`config.mk`:
```
export PLATFORM = ihp-sg13g2
export DESIGN_NAME = lisa_ssa_operand_fetch_flat
export DESIGN_NICKNAME = d
export VERILOG_FILES = /design/src/rtl/lisa_ssa_operand_fetch_if.sv /design/src/rtl/lisa_ssa_operand_fetch.sv /design/src/flat_wrapper.sv
export SDC_FILE = /design/constraint.sdc
export NUM_CORES = 1
export LEC_CHECK = 0
export BUFFER_PORTS_ARGS = -buffer_cell sg13g2_buf_2
export CAP_MARGIN = 25
export CORE_MARGIN = 20
export CORE_UTILIZATION = 39
export CTS_BUF_LIST = sg13g2_buf_16
export DETAILED_ROUTE_END_ITERATION = 10
export PLACE_DENSITY = 0.67
export SLEW_MARGIN = 25
export SYNTH_ARGS = -nofsm -noshare
export SYNTH_HDL_FRONTEND = slang
export SYNTH_SLANG_ARGS = --single-unit
```
`constraint.sdc`:
```
create_clock -name clk -period 1.22 [get_ports clk]
set_input_delay 0.122 -clock clk [delete_from_list [all_inputs] [get_ports clk]]
set_output_delay 0.122 -clock clk [all_outputs]
set_load 0.01 [all_outputs]
```
`src/rtl/lisa_ssa_operand_fetch_if.sv`:
```
// Bus bundle for the SSA operand-fetch stage.
// Groups three signal sets: the decode handshake (in_*), the register-file
// read ports (raddr/rdata/rvalid) and the execute handshake (out_*).
// stall_count is carried here as well.
// master: the operand-fetch stage.  slave: the surrounding pipeline/regfile.
interface lisa_ssa_operand_fetch_if #(
  parameter int unsigned DATA_W = 32,
  parameter int unsigned TAG_W  = 8
);
  // Decode side
  logic              in_valid;
  logic              in_ready;
  logic [7:0]        in_src0;
  logic [7:0]        in_src1;
  logic [7:0]        in_src2;
  logic [2:0]        in_use;
  logic [TAG_W-1:0]  in_tag;

  // Register-file read ports
  logic [7:0]        raddr0;
  logic [7:0]        raddr1;
  logic [7:0]        raddr2;
  logic [DATA_W-1:0] rdata0;
  logic [DATA_W-1:0] rdata1;
  logic [DATA_W-1:0] rdata2;
  logic              rvalid0;
  logic              rvalid1;
  logic              rvalid2;

  // Execute side
  logic              out_valid;
  logic              out_ready;
  logic [DATA_W-1:0] out_op0;
  logic [DATA_W-1:0] out_op1;
  logic [DATA_W-1:0] out_op2;
  logic [TAG_W-1:0]  out_tag;
  logic              out_err;
  logic [31:0]       stall_count;

  modport master (
    input  in_valid, in_src0, in_src1, in_src2, in_use, in_tag,
    input  rdata0, rdata1, rdata2, rvalid0, rvalid1, rvalid2,
    input  out_ready,
    output in_ready, raddr0, raddr1, raddr2,
    output out_valid, out_op0, out_op1, out_op2, out_tag, out_err, stall_count
  );

  modport slave (
    output in_valid, in_src0, in_src1, in_src2, in_use, in_tag,
    output rdata0, rdata1, rdata2, rvalid0, rvalid1, rvalid2,
    output out_ready,
    input  in_ready, raddr0, raddr1, raddr2,
    input  out_valid, out_op0, out_op1, out_op2, out_tag, out_err, stall_count
  );
endinterface

```
`src/rtl/lisa_ssa_operand_fetch.sv`:
```
// Operand-fetch stage between decode and execute.
// The stage latches one instruction with up to three SSA source IDs.
// It drives the register-file read ports from those latched IDs and waits
// until every used operand is valid. It then captures the operand bundle
// and offers it to execute over a valid/ready handshake.
// A wait of TIMEOUT unmet cycles releases the bundle early with out_err set.
// TIMEOUT = 0 means the stage never times out.
// Ports:
//   clk, rst_n : clock; asynchronous active-low reset
//   bus        : master view of lisa_ssa_operand_fetch_if
//                (decode handshake, regfile read ports, execute handshake,
//                 stall_count)
// bus.in_ready is combinational. It depends on the state and on out_ready,
// so that a new instruction can be accepted on the same edge as the
// execute handshake. All other outputs are registered.
module lisa_ssa_operand_fetch #(
  parameter int unsigned DATA_W  = 32,
  parameter int unsigned TAG_W   = 8,
  parameter int unsigned TIMEOUT = 1023
) (
  input  logic                    clk,
  input  logic                    rst_n,
  lisa_ssa_operand_fetch_if.master bus
);

  localparam int unsigned WAIT_W = 16;
  localparam int unsigned CNT_W  = 32;
  localparam logic        TIMEOUT_EN = (TIMEOUT != 0);
  localparam logic [WAIT_W-1:0] WAIT_LAST =
    WAIT_W'((TIMEOUT == 0) ? 0 : (TIMEOUT - 1));

  typedef enum logic [1:0] {
    S_IDLE = 2'd0,
    S_WAIT = 2'd1,
    S_OUT  = 2'd2
  } state_e;

  state_e state_q, state_d;

  logic [7:0]        src0_q, src1_q, src2_q;
  logic [2:0]        use_q;
  logic [TAG_W-1:0]  tag_q;
  logic [WAIT_W-1:0] wait_q;
  logic [CNT_W-1:0]  stall_q;
  logic [DATA_W-1:0] op0_q, op1_q, op2_q;
  logic [TAG_W-1:0]  out_tag_q;
  logic              out_err_q;
  logic              out_valid_q;

  logic [2:0] rvalid_v;
  logic       all_ok;
  logic       timeout_hit;
  logic       in_ready_c;
  logic       accept;
  logic       capture;
  logic       unmet;

  assign rvalid_v = {bus.rvalid2, bus.rvalid1, bus.rvalid0};

  // Next state plus the handshake and wait qualifiers.
  always_comb begin
    state_d     = state_q;
    all_ok      = &(~use_q | rvalid_v);
    in_ready_c  = (state_q == S_IDLE) | ((state_q == S_OUT) & bus.out_ready);
    accept      = bus.in_valid & in_ready_c;
    unmet       = (state_q == S_WAIT) & ~all_ok;
    timeout_hit = TIMEOUT_EN & unmet & (wait_q == WAIT_LAST);
    capture     = (state_q == S_WAIT) & (all_ok | timeout_hit);

    case (state_q)
      S_IDLE: if (accept) state_d = S_WAIT;
      S_WAIT: if (capture) state_d = S_OUT;
      S_OUT: begin
        if (bus.out_ready) state_d = accept ? S_WAIT : S_IDLE;
      end
      default: state_d = S_IDLE;
    endcase
  end

  // State register.
  always_ff @(posedge clk or negedge rst_n) begin
    if (!rst_n) state_q <= S_IDLE;
    else        state_q <= state_d;
  end

  // Instruction latch, wait/stall counters and bundle capture.
  always_ff @(posedge clk or negedge rst_n) begin
    if (!rst_n) begin
      src0_q      <= '0;
      src1_q      <= '0;
      src2_q      <= '0;
      use_q       <= '0;
      tag_q       <= '0;
      wait_q      <= '0;
      stall_q     <= '0;
      op0_q       <= '0;
      op1_q       <= '0;
      op2_q       <= '0;
      out_tag_q   <= '0;
      out_err_q   <= 1'b0;
      out_valid_q <= 1'b0;
    end else begin
      if (accept) begin
        src0_q <= bus.in_src0;
        src1_q <= bus.in_src1;
        src2_q <= bus.in_src2;
        use_q  <= bus.in_use;
        tag_q  <= bus.in_tag;
        wait_q <= '0;
      end else if (unmet) begin
        wait_q <= wait_q + WAIT_W'(1);
      end

      if (unmet && (stall_q != {CNT_W{1'b1}})) stall_q <= stall_q + CNT_W'(1);

      // A slot that is unused, or still invalid at timeout, is captured as 0.
      if (capture) begin
        op0_q     <= (use_q[0] & bus.rvalid0) ? bus.rdata0 : '0;
        op1_q     <= (use_q[1] & bus.rvalid1) ? bus.rdata1 : '0;
        op2_q     <= (use_q[2] & bus.rvalid2) ? bus.rdata2 : '0;
        out_tag_q <= tag_q;
        out_err_q <= ~all_ok;
      end

      out_valid_q <= (state_d == S_OUT);
    end
  end

  assign bus.in_ready    = in_ready_c;
  assign bus.raddr0      = src0_q;
  assign bus.raddr1      = src1_q;
  assign bus.raddr2      = src2_q;
  assign bus.out_valid   = out_valid_q;
  assign bus.out_op0     = op0_q;
  assign bus.out_op1     = op1_q;
  assign bus.out_op2     = op2_q;
  assign bus.out_tag     = out_tag_q;
  assign bus.out_err     = out_err_q;
  assign bus.stall_count = stall_q;

endmodule
```
`src/flat_wrapper.sv`:
```
// flat-port wrapper written by rule: the top's interface ports become plain ports
module lisa_ssa_operand_fetch_flat 
#(
  parameter int unsigned DATA_W  = 32,
  parameter int unsigned TAG_W   = 8,
  parameter int unsigned TIMEOUT = 1023
)
  (clk, rst_n, bus_in_valid, bus_in_src0, bus_in_src1, bus_in_src2, bus_in_use, bus_in_tag, bus_rdata0, bus_rdata1, bus_rdata2, bus_rvalid0, bus_rvalid1, bus_rvalid2, bus_out_ready, bus_in_ready, bus_raddr0, bus_raddr1, bus_raddr2, bus_out_valid, bus_out_op0, bus_out_op1, bus_out_op2, bus_out_tag, bus_out_err, bus_stall_count);
  lisa_ssa_operand_fetch_if #(.DATA_W(DATA_W), .TAG_W(TAG_W)) bus_i ();
  input  logic clk;
  input  logic rst_n;
  input wire logic [$bits(bus_i.in_valid)-1:0] bus_in_valid;
  input wire logic [$bits(bus_i.in_src0)-1:0] bus_in_src0;
  input wire logic [$bits(bus_i.in_src1)-1:0] bus_in_src1;
  input wire logic [$bits(bus_i.in_src2)-1:0] bus_in_src2;
  input wire logic [$bits(bus_i.in_use)-1:0] bus_in_use;
  input wire logic [$bits(bus_i.in_tag)-1:0] bus_in_tag;
  input wire logic [$bits(bus_i.rdata0)-1:0] bus_rdata0;
  input wire logic [$bits(bus_i.rdata1)-1:0] bus_rdata1;
  input wire logic [$bits(bus_i.rdata2)-1:0] bus_rdata2;
  input wire logic [$bits(bus_i.rvalid0)-1:0] bus_rvalid0;
  input wire logic [$bits(bus_i.rvalid1)-1:0] bus_rvalid1;
  input wire logic [$bits(bus_i.rvalid2)-1:0] bus_rvalid2;
  input wire logic [$bits(bus_i.out_ready)-1:0] bus_out_ready;
  output wire logic [$bits(bus_i.in_ready)-1:0] bus_in_ready;
  output wire logic [$bits(bus_i.raddr0)-1:0] bus_raddr0;
  output wire logic [$bits(bus_i.raddr1)-1:0] bus_raddr1;
  output wire logic [$bits(bus_i.raddr2)-1:0] bus_raddr2;
  output wire logic [$bits(bus_i.out_valid)-1:0] bus_out_valid;
  output wire logic [$bits(bus_i.out_op0)-1:0] bus_out_op0;
  output wire logic [$bits(bus_i.out_op1)-1:0] bus_out_op1;
  output wire logic [$bits(bus_i.out_op2)-1:0] bus_out_op2;
  output wire logic [$bits(bus_i.out_tag)-1:0] bus_out_tag;
  output wire logic [$bits(bus_i.out_err)-1:0] bus_out_err;
  output wire logic [$bits(bus_i.stall_count)-1:0] bus_stall_count;
  assign bus_i.in_valid = bus_in_valid;
  assign bus_i.in_src0 = bus_in_src0;
  assign bus_i.in_src1 = bus_in_src1;
  assign bus_i.in_src2 = bus_in_src2;
  assign bus_i.in_use = bus_in_use;
  assign bus_i.in_tag = bus_in_tag;
  assign bus_i.rdata0 = bus_rdata0;
  assign bus_i.rdata1 = bus_rdata1;
  assign bus_i.rdata2 = bus_rdata2;
  assign bus_i.rvalid0 = bus_rvalid0;
  assign bus_i.rvalid1 = bus_rvalid1;
  assign bus_i.rvalid2 = bus_rvalid2;
  assign bus_i.out_ready = bus_out_ready;
  assign bus_in_ready = bus_i.in_ready;
  assign bus_raddr0 = bus_i.raddr0;
  assign bus_raddr1 = bus_i.raddr1;
  assign bus_raddr2 = bus_i.raddr2;
  assign bus_out_valid = bus_i.out_valid;
  assign bus_out_op0 = bus_i.out_op0;
  assign bus_out_op1 = bus_i.out_op1;
  assign bus_out_op2 = bus_i.out_op2;
  assign bus_out_tag = bus_i.out_tag;
  assign bus_out_err = bus_i.out_err;
  assign bus_stall_count = bus_i.stall_count;
  lisa_ssa_operand_fetch #(.DATA_W(DATA_W), .TAG_W(TAG_W), .TIMEOUT(TIMEOUT)) u_core (.clk(clk), .rst_n(rst_n), .bus(bus_i));
endmodule
```
==> impl_results.md, run 1 <==
- Layout overhead on the synthesized area: 55.2%
- Xor and xnor area share after synthesis: ~2.9%
- Tcrit/Tclk final: 114%
- Register area: slightly above 9000 um^2
- Final Skew: about 0.026 ns
- Slew Limit Fails: 0
- Placement-stage cell area: 19200 um^2
- Cell Pwr Density: 1200 nW/um^2
- DRC viols: 0
- Cell area after layout: 23700 um^2
- Worst Max-Slew Pin Slew: about 0.26 ns
- Max-fanout violation count: 1
- Core footprint: 38100 um^2
- CTS root buffer: buf_16
- Final core utilization: 62.2%
- RR Endpoint: u_core.bus.out_op1[30]$_DFFE_PN0P_
- Main combinational cell family by area after synthesis: compound AO/OA/AOI/OAI gates
- Min-Delay Path Class: primary input to flop
- Mapped Cells: between 700 and 800
- Post-route ant nets: 0
- Yosys cell types: 29
- RSZ-0062 raised after global routing: yes
- Simple-Gate Fraction of Synth Area: between 10 and 15%
- Die ar.: ~57000 um^2
- Failing checks: fanout limit, setup timing
- Worst r2r src: u_core.wait_q[0]$_DFFE_PN0P_
- Final min period: 1.40 ns
- Initial antenna violation count: 1
- Fillcell total: between 1500 and 2000
- Clock Path Buffers: 3
- Max Cap Violations: 0
- Req. time, crit path: approximately 1.4 ns
- Clock latency on the worst-skew pair: ~0.30 ns
- GRT Util Overall: 9.21%
- Nets: roughly 1500
- Worst setup SP type: flop
- Overall power: around 28 mW
- Area taken by multi-input logic gates: between 5000 and 6000 um^2
- Critical Path AT: around 1.5 ns
- Largest net degree at the start of global routing: 17
- PortBufs: 300
- Drt first pass iters: 5
- Kind of critical path: flop to flop
- Yosys warnings: 1
- Die Height: around 240 um
- First-pass GRT wire length: between 60000 and 70000 um
- Final hold violations: 0
- Reg2Reg Setup Slack: -0.18 ns
- Worst vdd ir: ~24 mV
- CTS sink cnt: 190
- Wirelength per Cell: 31.7 um
- TritonCTS clock tree: done
- Run status: finished with violations
- Syn Area/Cell: 19.4 um^2
- Synth Flop Type: dfrbpq_1
- Final WL: between 40000 and 50000 um
- Most frequent cells in the layout: buf_2, o21ai_1, dfrbpq_1
- Max H-tree Level: 5
- CTS clk-pin slew, worst paths: around 0.02 ns
- Starting Density: approximately 40%
- GP Congestion: roughly 0.63
- Share of cells above drive strength 1: between 30% and 40%
- Gr ovfl total: 0
- Hold Crit Start: bus_rdata2[12]
- Final setup violation count: about 110
- DRT iter0 DRCs: ~460
- CTS buffer count: slightly below 50
- Leak: 1140 nW
- Hold path cells: 3
- Vias in the first global route: between 8000 and 9000
- Synth Register Bits: between 150 and 200
- I/O Pins: roughly 300
- Final WS setup: -0.175 ns
- Reg2Reg Depth: 9
- Row cnt: just over 50
- Hold Path Sink: u_core.bus.out_op2[12]$_DFFE_PN0P_
- CP endpoint kind: flop
- DP Wirelength: 30900 um
- Compound-cell area share of the yosys netlist: about an eighth
- Die X: 238 um
- Highest fanout seen on the critical path: 6
- Seq/Total Area, Yosys: 60.9%
- Synth Cell Area: ~15000 um^2
- FMAX: 717 MHz
- Commonest non-fill, non-tap cell in the layout: buf_2
- Max-slew headroom: around nine tenths
- Vias per Instance: a little under 6
- Via count: slightly above 8000
- Tapcells: 0
- Synth Net Count: between 900 and 1000
- Post-synthesis mux area share: under 10%
cell usage after synthesis, types with 2 or more instances:
library cell	instances	share of area [%]
a21oi_1	16	0.95
and2_1	11	0.65
and3_1	5	0.42
and4_1	3	0.28
buf_1	42	2.0
buf_2	8	0.47
buf_4	10	0.95
buf_8	5	0.77
dfrbpq_1	190	61
inv_1	12	0.43
mux2_1	47	5.6
nand2_1	114	5.4
nand2b_1	7	0.42
nand3_1	21	1.2
nand4_1	15	1.1
nor2_1	18	0.85
nor2b_1	3	0.18
nor3_1	12	0.71
nor4_1	6	0.43
nor4_2	3	0.43
o21ai_1	200	12
or3_1	4	0.33
or4_1	2	0.19
xnor2_1	14	1.3
xor2_1	17	1.6
power breakdown:
part           internal (mW)  total (mW)  switching (mW)
sequential              11.7        12.6           0.847
clock                   5.82        8.12            2.30
combinational           3.69        7.71            4.02
total                   21.2        28.4            7.17
final cells by class:
cell class	instances	area share, %
timing repair buffer	611	28.3
antenna	1	0.0230
clock buffer	49	9.37
inverter	12	0.275
sequential	190	39.3
clock inverter	2	0.0459
multi-input combinational	521	22.7
worst max-delay path, stage by stage, from the launching register on:
cell and delay (ns):
dfrbpq_1 0.17, or4_1 0.23, nor4_2 0.16, a21oi_2 0.12, nand2b_2 0.14, buf_8 0.10, buf_8 0.08, buf_16 0.07
buf_16 0.07, o21ai_1 0.12
metrics by stage:
step           TNS, ns  std cells  setup slack, ns  hold slack, ns
2_1_floorplan    -2.21        789          -0.0434           0.219
3_3_place_gp    -0.933       1217          -0.0305           0.279
3_5_place_dp     -5.97       1218          -0.0926           0.282
4_1_cts          -9.31       1334           -0.128       0.0000981
5_1_grt         -14.13       1386           -0.199       0.0000808
6_report         -8.57       1386           -0.175          0.0211
how the worst max path moves through the flow:
stage,startpoint,cells after the start,slack [ns],to
detailed placement,u_core.wait_q[0]$_DFFE_PN0P_,8,-0.09,u_core.bus.out_op2[4]$_DFFE_PN0P_
finish,u_core.wait_q[0]$_DFFE_PN0P_,9,-0.18,u_core.bus.out_op1[30]$_DFFE_PN0P_
CTS,u_core.wait_q[14]$_DFFE_PN0P_,8,-0.13,u_core.bus.out_op2[15]$_DFFE_PN0P_
global route,u_core.wait_q[0]$_DFFE_PN0P_,9,-0.20,u_core.bus.out_op1[30]$_DFFE_PN0P_
floorplan,u_core.wait_q[0]$_DFFE_PN0P_,10,-0.04,u_core.bus.out_op0[10]$_DFFE_PN0P_
global placement,u_core.bus.out_valid$_DFF_PN0_,6,-0.03,u_core.bus.out_op0[24]$_DFFE_PN0P_
sequential cells by signal, indices dropped and copies added, names as in the netlist, 8 cells and up:
name / cells
u_core.bus.out_op0: 32
u_core.bus.out_op1: 32
u_core.bus.out_op2: 32
u_core.bus.out_tag: 8
u_core.bus.raddr0: 8
u_core.bus.raddr1: 8
u_core.bus.raddr2: 8
u_core.bus.stall_count: 32
u_core.tag_q: 8
u_core.wait_q: 16
layer usage:
layer	part of all wire, %	vias to the layer above	global-route usage [%]	wire (um)
Metal3	45	265	15.5	19700
Metal4	3.6	12	0.0762	1580
Metal1	-	4078	-	-
Metal2	51	3788	21.9	22600
Metal5	0.13	-	0	56
cell families (layout without fill, tap and decap cells):
kind of cell	Yosys count	after routing
buf+inv	78	674
compound gates	217	217
simple gates	226	226
xor+xnor	31	31
other cells	0	1
flops	190	190
mux	47	47
repair_timing:
item	4_1_cts	5_1_grt
setup endpoints to repair	116	143
hold endpoints to repair	55	39
setup buffers	10	15
pin swaps	24	86
hold buffers	55	39
resized for setup	15	57
cloned	0	0
No activity file was read; power rests on OpenSTA's default activity.
==> run 2, diff against run 1 <==
Settings changed: MAX_ROUTING_LAYER set to Metal4.
==> run 2 against run 1 <==
  * The flow still finishes with violations (fanout limit, setup timing)
  * Wire length is 0.55% lower
  * Clock skew is 0.00050 ns lower
  * Fmax is 0.82% lower
  * Largest power group unchanged
==> impl_results.md, run 2 (synthesis gave the netlist of run 1 again) <==
- Run status: finished with violations
- Failing checks: fanout limit, setup timing
- Starting Density: 40.1% (unchanged)
- Commonest non-fill, non-tap cell in the layout: buf_2
- Req. time, crit path: 1.37 ns (about the same)
- PortBufs: 300 (unchanged)
- I/O Pins: 301 (unchanged)
- GRT Util Overall: 12.8% (+3.5 points)
- Via count: 8064 (-0.97%)
- TritonCTS clock tree: done
- Final hold violations: 0 (unchanged)
- Max-slew headroom: 88.8% (-0.77 points)
- Max Cap Violations: 0 (unchanged)
- Tapcells: 0 (unchanged)
- Leak: 1140 nW (+0.20%)
- CP endpoint kind: flop
- Clock Path Buffers: 3 (unchanged)
- DP Wirelength: 30900 um (unchanged)
- Cell Pwr Density: 1190 nW/um^2 (-0.34%)
- Final WS setup: -0.187 ns (-0.0115 ns)
- Final min period: 1.41 ns (+0.0115 ns)
- Final WL: 43700 um (-0.55%)
- FMAX: 711 MHz (-0.82%)
- CP max stage cell: or4_1
- Final setup violation count: 106 (-0.93%)
- Final TNS setup: -8.04 ns (+0.531 ns)
- Highest fanout seen on the critical path: 8 (+2)
- Most frequent cells in the layout: buf_2, o21ai_1, dfrbpq_1
- Worst setup path start: u_core.wait_q[0]$_DFFE_PN0P_
- Ant diodes: 0 (-1)
- CTS root buffer: buf_16
- Most used cell, CP: buf_8
- Largest net degree at the start of global routing: 17 (unchanged)
- Vias per Instance: 5.81 (-1.1%)
- Reg2Reg Depth: 9 (unchanged)
- Share of cells above drive strength 1: 34.3% (about the same)
- Worst vdd ir: 18.6 mV (-22%)
- RSZ-0062 raised after global routing: yes
- Worst setup SP type: flop
- Min-Delay Path Class: primary input to flop
- Max incr delay on CP: 0.23 ns (about the same)
- DRT iter0 DRCs: 585 (+26%)
- Core footprint: 38100 um^2 (unchanged)
- GP Congestion: 0.799 (+26%)
- Max-fanout violation count: 1 (unchanged)
- First-pass GRT wire length: 60700 um (+0.19%)
- Final Skew: 0.0251 ns (-0.000500 ns)
- Critical Path AT: 1.56 ns (+0.02 ns)
- Initial antenna violation count: 0 (-1)
- Critical Path Sink: u_core.bus.out_op1[14]$_DFFE_PN0P_
- Reg2Reg Setup Slack: -0.19 ns (about the same)
- Crit path cell chain: or4_1, nor4_2, a21oi_2, nand2b_2, buf_8, buf_8, buf_8, buf_8, o21ai_1
- Layout overhead on the synthesized area: 55.3% (about the same)
- Die X: 238 um (unchanged)
- Slew Limit Fails: 0 (unchanged)
- RR Endpoint: u_core.bus.out_op1[14]$_DFFE_PN0P_
- CTS clk-pin slew, worst paths: 0.02 ns (about the same)
- Worst Max-Slew Pin Slew: 0.281 ns (+0.0193 ns)
- Row cnt: 51 (unchanged)
- Tcrit/Tclk final: 115% (+0.95 points)
- Drt first pass iters: 4 (-1)
- Die ar.: 56600 um^2 (unchanged)
- Worst r2r src: u_core.wait_q[0]$_DFFE_PN0P_
- CTS sink cnt: 190 (unchanged)
- CTS buffer count: 49 (unchanged)
- Max H-tree Level: 5 (unchanged)
- Wirelength per Cell: 31.4 um (-0.69%)
- Clock latency on the worst-skew pair: 0.30 ns (about the same)
- Die Height: 238 um (unchanged)
- DRC viols: 0 (unchanged)
- Nets: 1526 (+0.20%)
- Final core utilization: 62.3% (about the same)
- Post-route ant nets: 0 (unchanged)
- Kind of critical path: flop to flop
- Vias in the first global route: 8167 (+0.78%)
- Gr ovfl total: 0 (unchanged)
[run 2: cell types whose count changed in the layout (fill, tap and decap cells not counted)]
cell	before	now
antennanp	1	0
buf_16	56	55
buf_4	19	20
buf_8	24	25
dlygate4sd3_1	94	96
[run 2: layout make-up]
class	instances	area (um^2)
flip-flops and latches	190	9310
multi-input cells	521	5390
clock buffers	49	2220
inverters	12	65.3
clock inverters	2	10.9
repair buffers	614	6730
fillers	1807	14400
[run 2: what timing repair did]
item | 4_1_cts | 5_1_grt
setup buffers | 10 | 16
setup endpoints to repair | 116 | 143
pin swaps | 24 | 90
resized for setup | 15 | 58
hold buffers | 55 | 41
endpoints found under the hold margin | 55 | 41
[run 2: layer usage]
layer   vias up  track usage [%]  routed length, um
Metal4        0            0.114               1400
Metal1     4074                -                  -
Metal3      249             15.5              19600
Metal2     3741             21.9              22600
Metal5        -                -                  0
[run 2: where the power goes]
part | internal [mW] | switching (mW)
logic | 3.67 | 3.98
clock network | 5.82 | 2.30
registers | 11.7 | 0.825
[run 2: through the flow]
step | cells | setup WS, ns | power, mW | area [um^2] | hold WS, ns
after floorplan | 789 | -0.0434 | 15.8 | 15300 | 0.219
after global placement | 1217 | -0.0305 | 19.3 | 19200 | 0.279
after detailed placement | 1218 | -0.0926 | 19.4 | 19200 | 0.282
after CTS | 1334 | -0.128 | 27.8 | 22500 | 0.0000981
after global routing | 1388 | -0.201 | 29.4 | 23700 | 0.0000750
final | 1388 | -0.187 | 28.3 | 23700 | 0.0204
[run 2: worst max-delay path: cells and delay by family, from the launching register on]
| family | cells | cell delay (ns) |
|---|---|---|
| simple gates | 3 | 0.52 |
| buf+inv | 4 | 0.34 |
| flops | 1 | 0.17 |
| compound gates | 2 | 0.23 |
[run 2: worst min-delay path by stage]
stage	slack, ns	start	to	cells past startpoint
finish	0.02	bus_rdata2[12]	u_core.bus.out_op2[12]$_DFFE_PN0P_	3
global route	0.00007	bus_in_src2[0]	u_core.bus.raddr2[0]$_DFFE_PN0P_	2
CTS	0.0001	bus_rdata2[12]	u_core.bus.out_op2[12]$_DFFE_PN0P_	3
detailed placement	0.28	u_core.bus.out_err$_DFFE_PN0P_	u_core.bus.out_err$_DFFE_PN0P_	2
global placement	0.28	u_core.bus.out_op0[10]$_DFFE_PN0P_	u_core.bus.out_op0[10]$_DFFE_PN0P_	2
floorplan	0.22	rst_n	u_core.bus.out_err$_DFFE_PN0P_	0
==> run 3, diff against run 2 <==
Settings changed: CORE_UTILIZATION 39 to 46, PLACE_DENSITY 0.67 to 0.77.
==> run 3 against run 2 <==
  * The run still ends with fanout limit, setup timing unresolved
  * Via count up 1.9%
  * Hold slack better by 0.0015 ns
  * Core utilization is 9.8 points higher
  * Combinational power grew 12%
  * Setup slack better by 0.014 ns
  * Non-clock buffer count fell by 59
  * Global-route usage up 2.7 points
  * Largest power group unchanged
  * Critical path depth down 1
  * Largest cell class unchanged
  * Power rose by 3.5%
  * Clock power barely moved
  * Design area down 1.8%
  * Highest routed layer unchanged
  * First-iteration DRC count fell by 10%
==> impl_results.md, run 3 (synthesis gave the netlist of run 1 again) <==
- Run status: finished with violations
- Failing checks: fanout limit, setup timing
- GP Congestion: 0.728 (-9.0%)
- Register area: 9320 um^2 (about the same)
- Starting Density: 47.3% (+7.2 points)
- Initial antenna violation count: 0 (unchanged)
- Final setup violation count: 117 (+10%)
- Cell Pwr Density: 1260 nW/um^2 (+5.5%)
- Final Skew: 0.00679 ns (-0.0183 ns)
- Final hold violations: 0 (unchanged)
- DRT iter0 DRCs: 524 (-10%)
- CTS sink cnt: 190 (unchanged)
- Overall power: 29.3 mW (+3.5%)
- Share of cells above drive strength 1: 36.7% (+2.4 points)
- Most frequent cells in the layout: buf_2, o21ai_1, dfrbpq_1
- Highest fanout seen on the critical path: 8 (unchanged)
- Critical Path AT: 1.53 ns (-0.03 ns)
- Hold Crit Start: bus_rdata2[16]
- CP endpoint kind: flop
- First-pass GRT wire length: 62700 um (+3.2%)
- Clock Path Buffers: 3 (unchanged)
- Ant diodes: 0 (unchanged)
- Worst r2r src: u_core.wait_q[0]$_DFFE_PN0P_
- P_int: 21.8 mW (+2.8%)
- Flop pwr share: 43.1% (-1.2 points)
- FMAX: 718 MHz (+1.0%)
- Non-filler cells, final: 1329 (-4.3%)
- Tcrit/Tclk final: 114% (-1.2 points)
- Drt first pass iters: 4 (unchanged)
- Die ar.: 49400 um^2 (-13%)
- Max H-tree Level: 5 (unchanged)
- Core footprint: 32300 um^2 (-15%)
- Hold_ws: 0.0219 ns (+0.00150 ns)
- Fillcell total: 1283 (-29%)
- Tapcells: 0 (unchanged)
- Net Sw Frac: 25.7% (+0.57 points)
- Worst Max-Slew Pin Slew: 0.297 ns (+0.0164 ns)
- CTS buffer count: 49 (unchanged)
- Gr ovfl total: 0 (unchanged)
- Clock power share: 27.7% (-1.0 points)
- Hold path cells: 3 (unchanged)
- Final TNS setup: -10.96 ns (-2.93 ns)
- Req. time, crit path: 1.36 ns (about the same)
- GRT Util Overall: 15.4% (+2.7 points)
- Switch Pwr: 7.53 mW (+5.9%)
- Pre-CTS WS: -0.118 ns (-0.0255 ns)
- CTS clk-pin slew, worst paths: 0.02 ns (about the same)
- DP Cell Count: 1212 (-0.49%)
- Max-slew headroom: 88.2% (-0.65 points)
- Metal2 wire length: 23100 um (+2.3%)
- Nets: 1467 (-3.9%)
- Max-fanout violation count: 1 (unchanged)
- PortBufs: 300 (unchanged)
- Final WS setup: -0.172 ns (+0.0143 ns)
- Largest net degree at the start of global routing: 17 (unchanged)
- Via count: 8219 (+1.9%)
- Hold Path Sink: u_core.bus.out_op2[16]$_DFFE_PN0P_
- CTS root buffer: buf_16
- Die Height: 222 um (-6.6%)
- RR Endpoint: u_core.bus.out_op1[3]$_DFFE_PN0P_
- Combinational share of power: 29.2% (+2.2 points)
- Die X: 222 um (-6.6%)
- Layout overhead on the synthesized area: 52.5%
- Post-route ant nets: 0 (unchanged)
- RSZ-0062 raised after global routing: yes
- Commonest non-fill, non-tap cell in the layout: buf_2
- Min-Delay Path Class: primary input to flop
- Wirelength per Cell: 33.8 um (+7.5%)
- Reg2Reg Setup Slack: -0.17 ns (about the same)
- DP Wirelength: 30900 um (-0.19%)
- Area taken by multi-input logic gates: 5400 um^2 (+0.24%)
- Row cnt: 47 (-7.8%)
- Metal3 WL post-DR: 19500 um (-0.55%)
- Final min period: 1.39 ns (-0.0143 ns)
- Clock latency on the worst-skew pair: 0.29 ns (about the same)
- Reg2Reg Depth: 8 (-1)
- Worst vdd ir: 23.7 mV (+28%)
- DRC viols: 0 (unchanged)
- Max Cap Violations: 0 (unchanged)
- Worst setup SP type: flop
- Worst setup path start: u_core.wait_q[0]$_DFFE_PN0P_
- Slew Limit Fails: 0 (unchanged)
- TritonCTS clock tree: done
- Leak: 815 nW (-28%)
- Vias per Instance: 6.18 (+6.4%)
- I/O Pins: 301 (unchanged)
- Final WL: 44900 um (+2.9%)
- Routed Metal4 length: 2270 um (+61%)
- Highest metal used: Metal4
- Kind of critical path: flop to flop
- Vias in the first global route: 8217 (+0.61%)
run 3: cell count changes in the layout (fill, tap and decap cells not counted), moves of 2 or more:
| cell | delta |
|---|---|
| dfrbpq_2 | +3 |
| buf_2 | -2 |
| dfrbpq_1 | -3 |
| buf_4 | -12 |
| buf_1 | -3 |
| dlygate4sd3_1 | -62 |
| buf_16 | +14 |
| nand2_1 | -2 |
| buf_8 | +6 |
| nor3_2 | -3 |
| nor3_1 | +3 |
| nand2_2 | +2 |
run 3: worst max path at each step:
stage | to | slack (ns) | depth (start not counted)
5_1_grt | u_core.bus.out_op0[29]$_DFFE_PN0P_ | -0.25 | 8
2_1_floorplan | u_core.bus.out_op0[10]$_DFFE_PN0P_ | -0.04 | 10
4_1_cts | u_core.bus.out_op1[13]$_DFFE_PN0P_ | -0.13 | 8
3_3_place_gp | u_core.bus.out_op1[14]$_DFFE_PN0P_ | -0.02 | 8
3_5_place_dp | u_core.bus.out_op1[17]$_DFFE_PN0P_ | -0.12 | 8
6_report | u_core.bus.out_op1[3]$_DFFE_PN0P_ | -0.17 | 8
run 3: area by class of cell:
type,instances,area share (%)
Inverter,12,0.280
Multi-Input combinational cell,521,23.2
Clock buffer,49,9.54
Sequential cell,190,40.0
Timing Repair Buffer,555,27.0
Clock inverter,2,0.0467
run 3: critical path, stage by stage, from the launching register on:
cell,delay (ns)
dfrbpq_1,0.17
or4_1,0.23
nor4_2,0.15
a21oi_2,0.12
buf_8,0.11
buf_16,0.08
buf_16,0.07
o21ai_1,0.17
o21ai_1,0.14
run 3: what timing repair did:
| action | CTS | global route |
|---|---|---|
| pin swaps | 66 | 57 |
| hold buffers | 33 | 1 |
| resized for setup | 54 | 78 |
| setup buffers | 15 | 22 |
| endpoints found under the setup margin | 116 | 145 |
| hold endpoints to repair | 33 | 1 |
run 3: through the flow:
| step | utilization (%) | area, um^2 |
|---|---|---|
| floorplan | - | 15300 |
| global placement | 59.4 | 19200 |
| detailed placement | 59.4 | 19200 |
| CTS | 69.9 | 22600 |
| global route | 72.1 | 23300 |
| finish | 72.1 | 23300 |
run 3: routing by layer:
layer	vias to the layer above	track usage, %
Metal5	-	-
Metal4	0	0.243
Metal3	343	17.4
Metal2	3912	28.1
Metal1	3964	-
run 3: power groups by stage:
| stage | registers, mW | logic [mW] | clock network (mW) |
|---|---|---|---|
| floorplan | 12.9 | 2.90 | 0 |
| global placement | 12.6 | 6.62 | 0 |
| detailed placement | 12.6 | 6.78 | 0 |
| CTS | 12.6 | 7.64 | 8.11 |
| global route | 12.8 | 9.11 | 8.40 |
| finish | 12.6 | 8.58 | 8.13 |
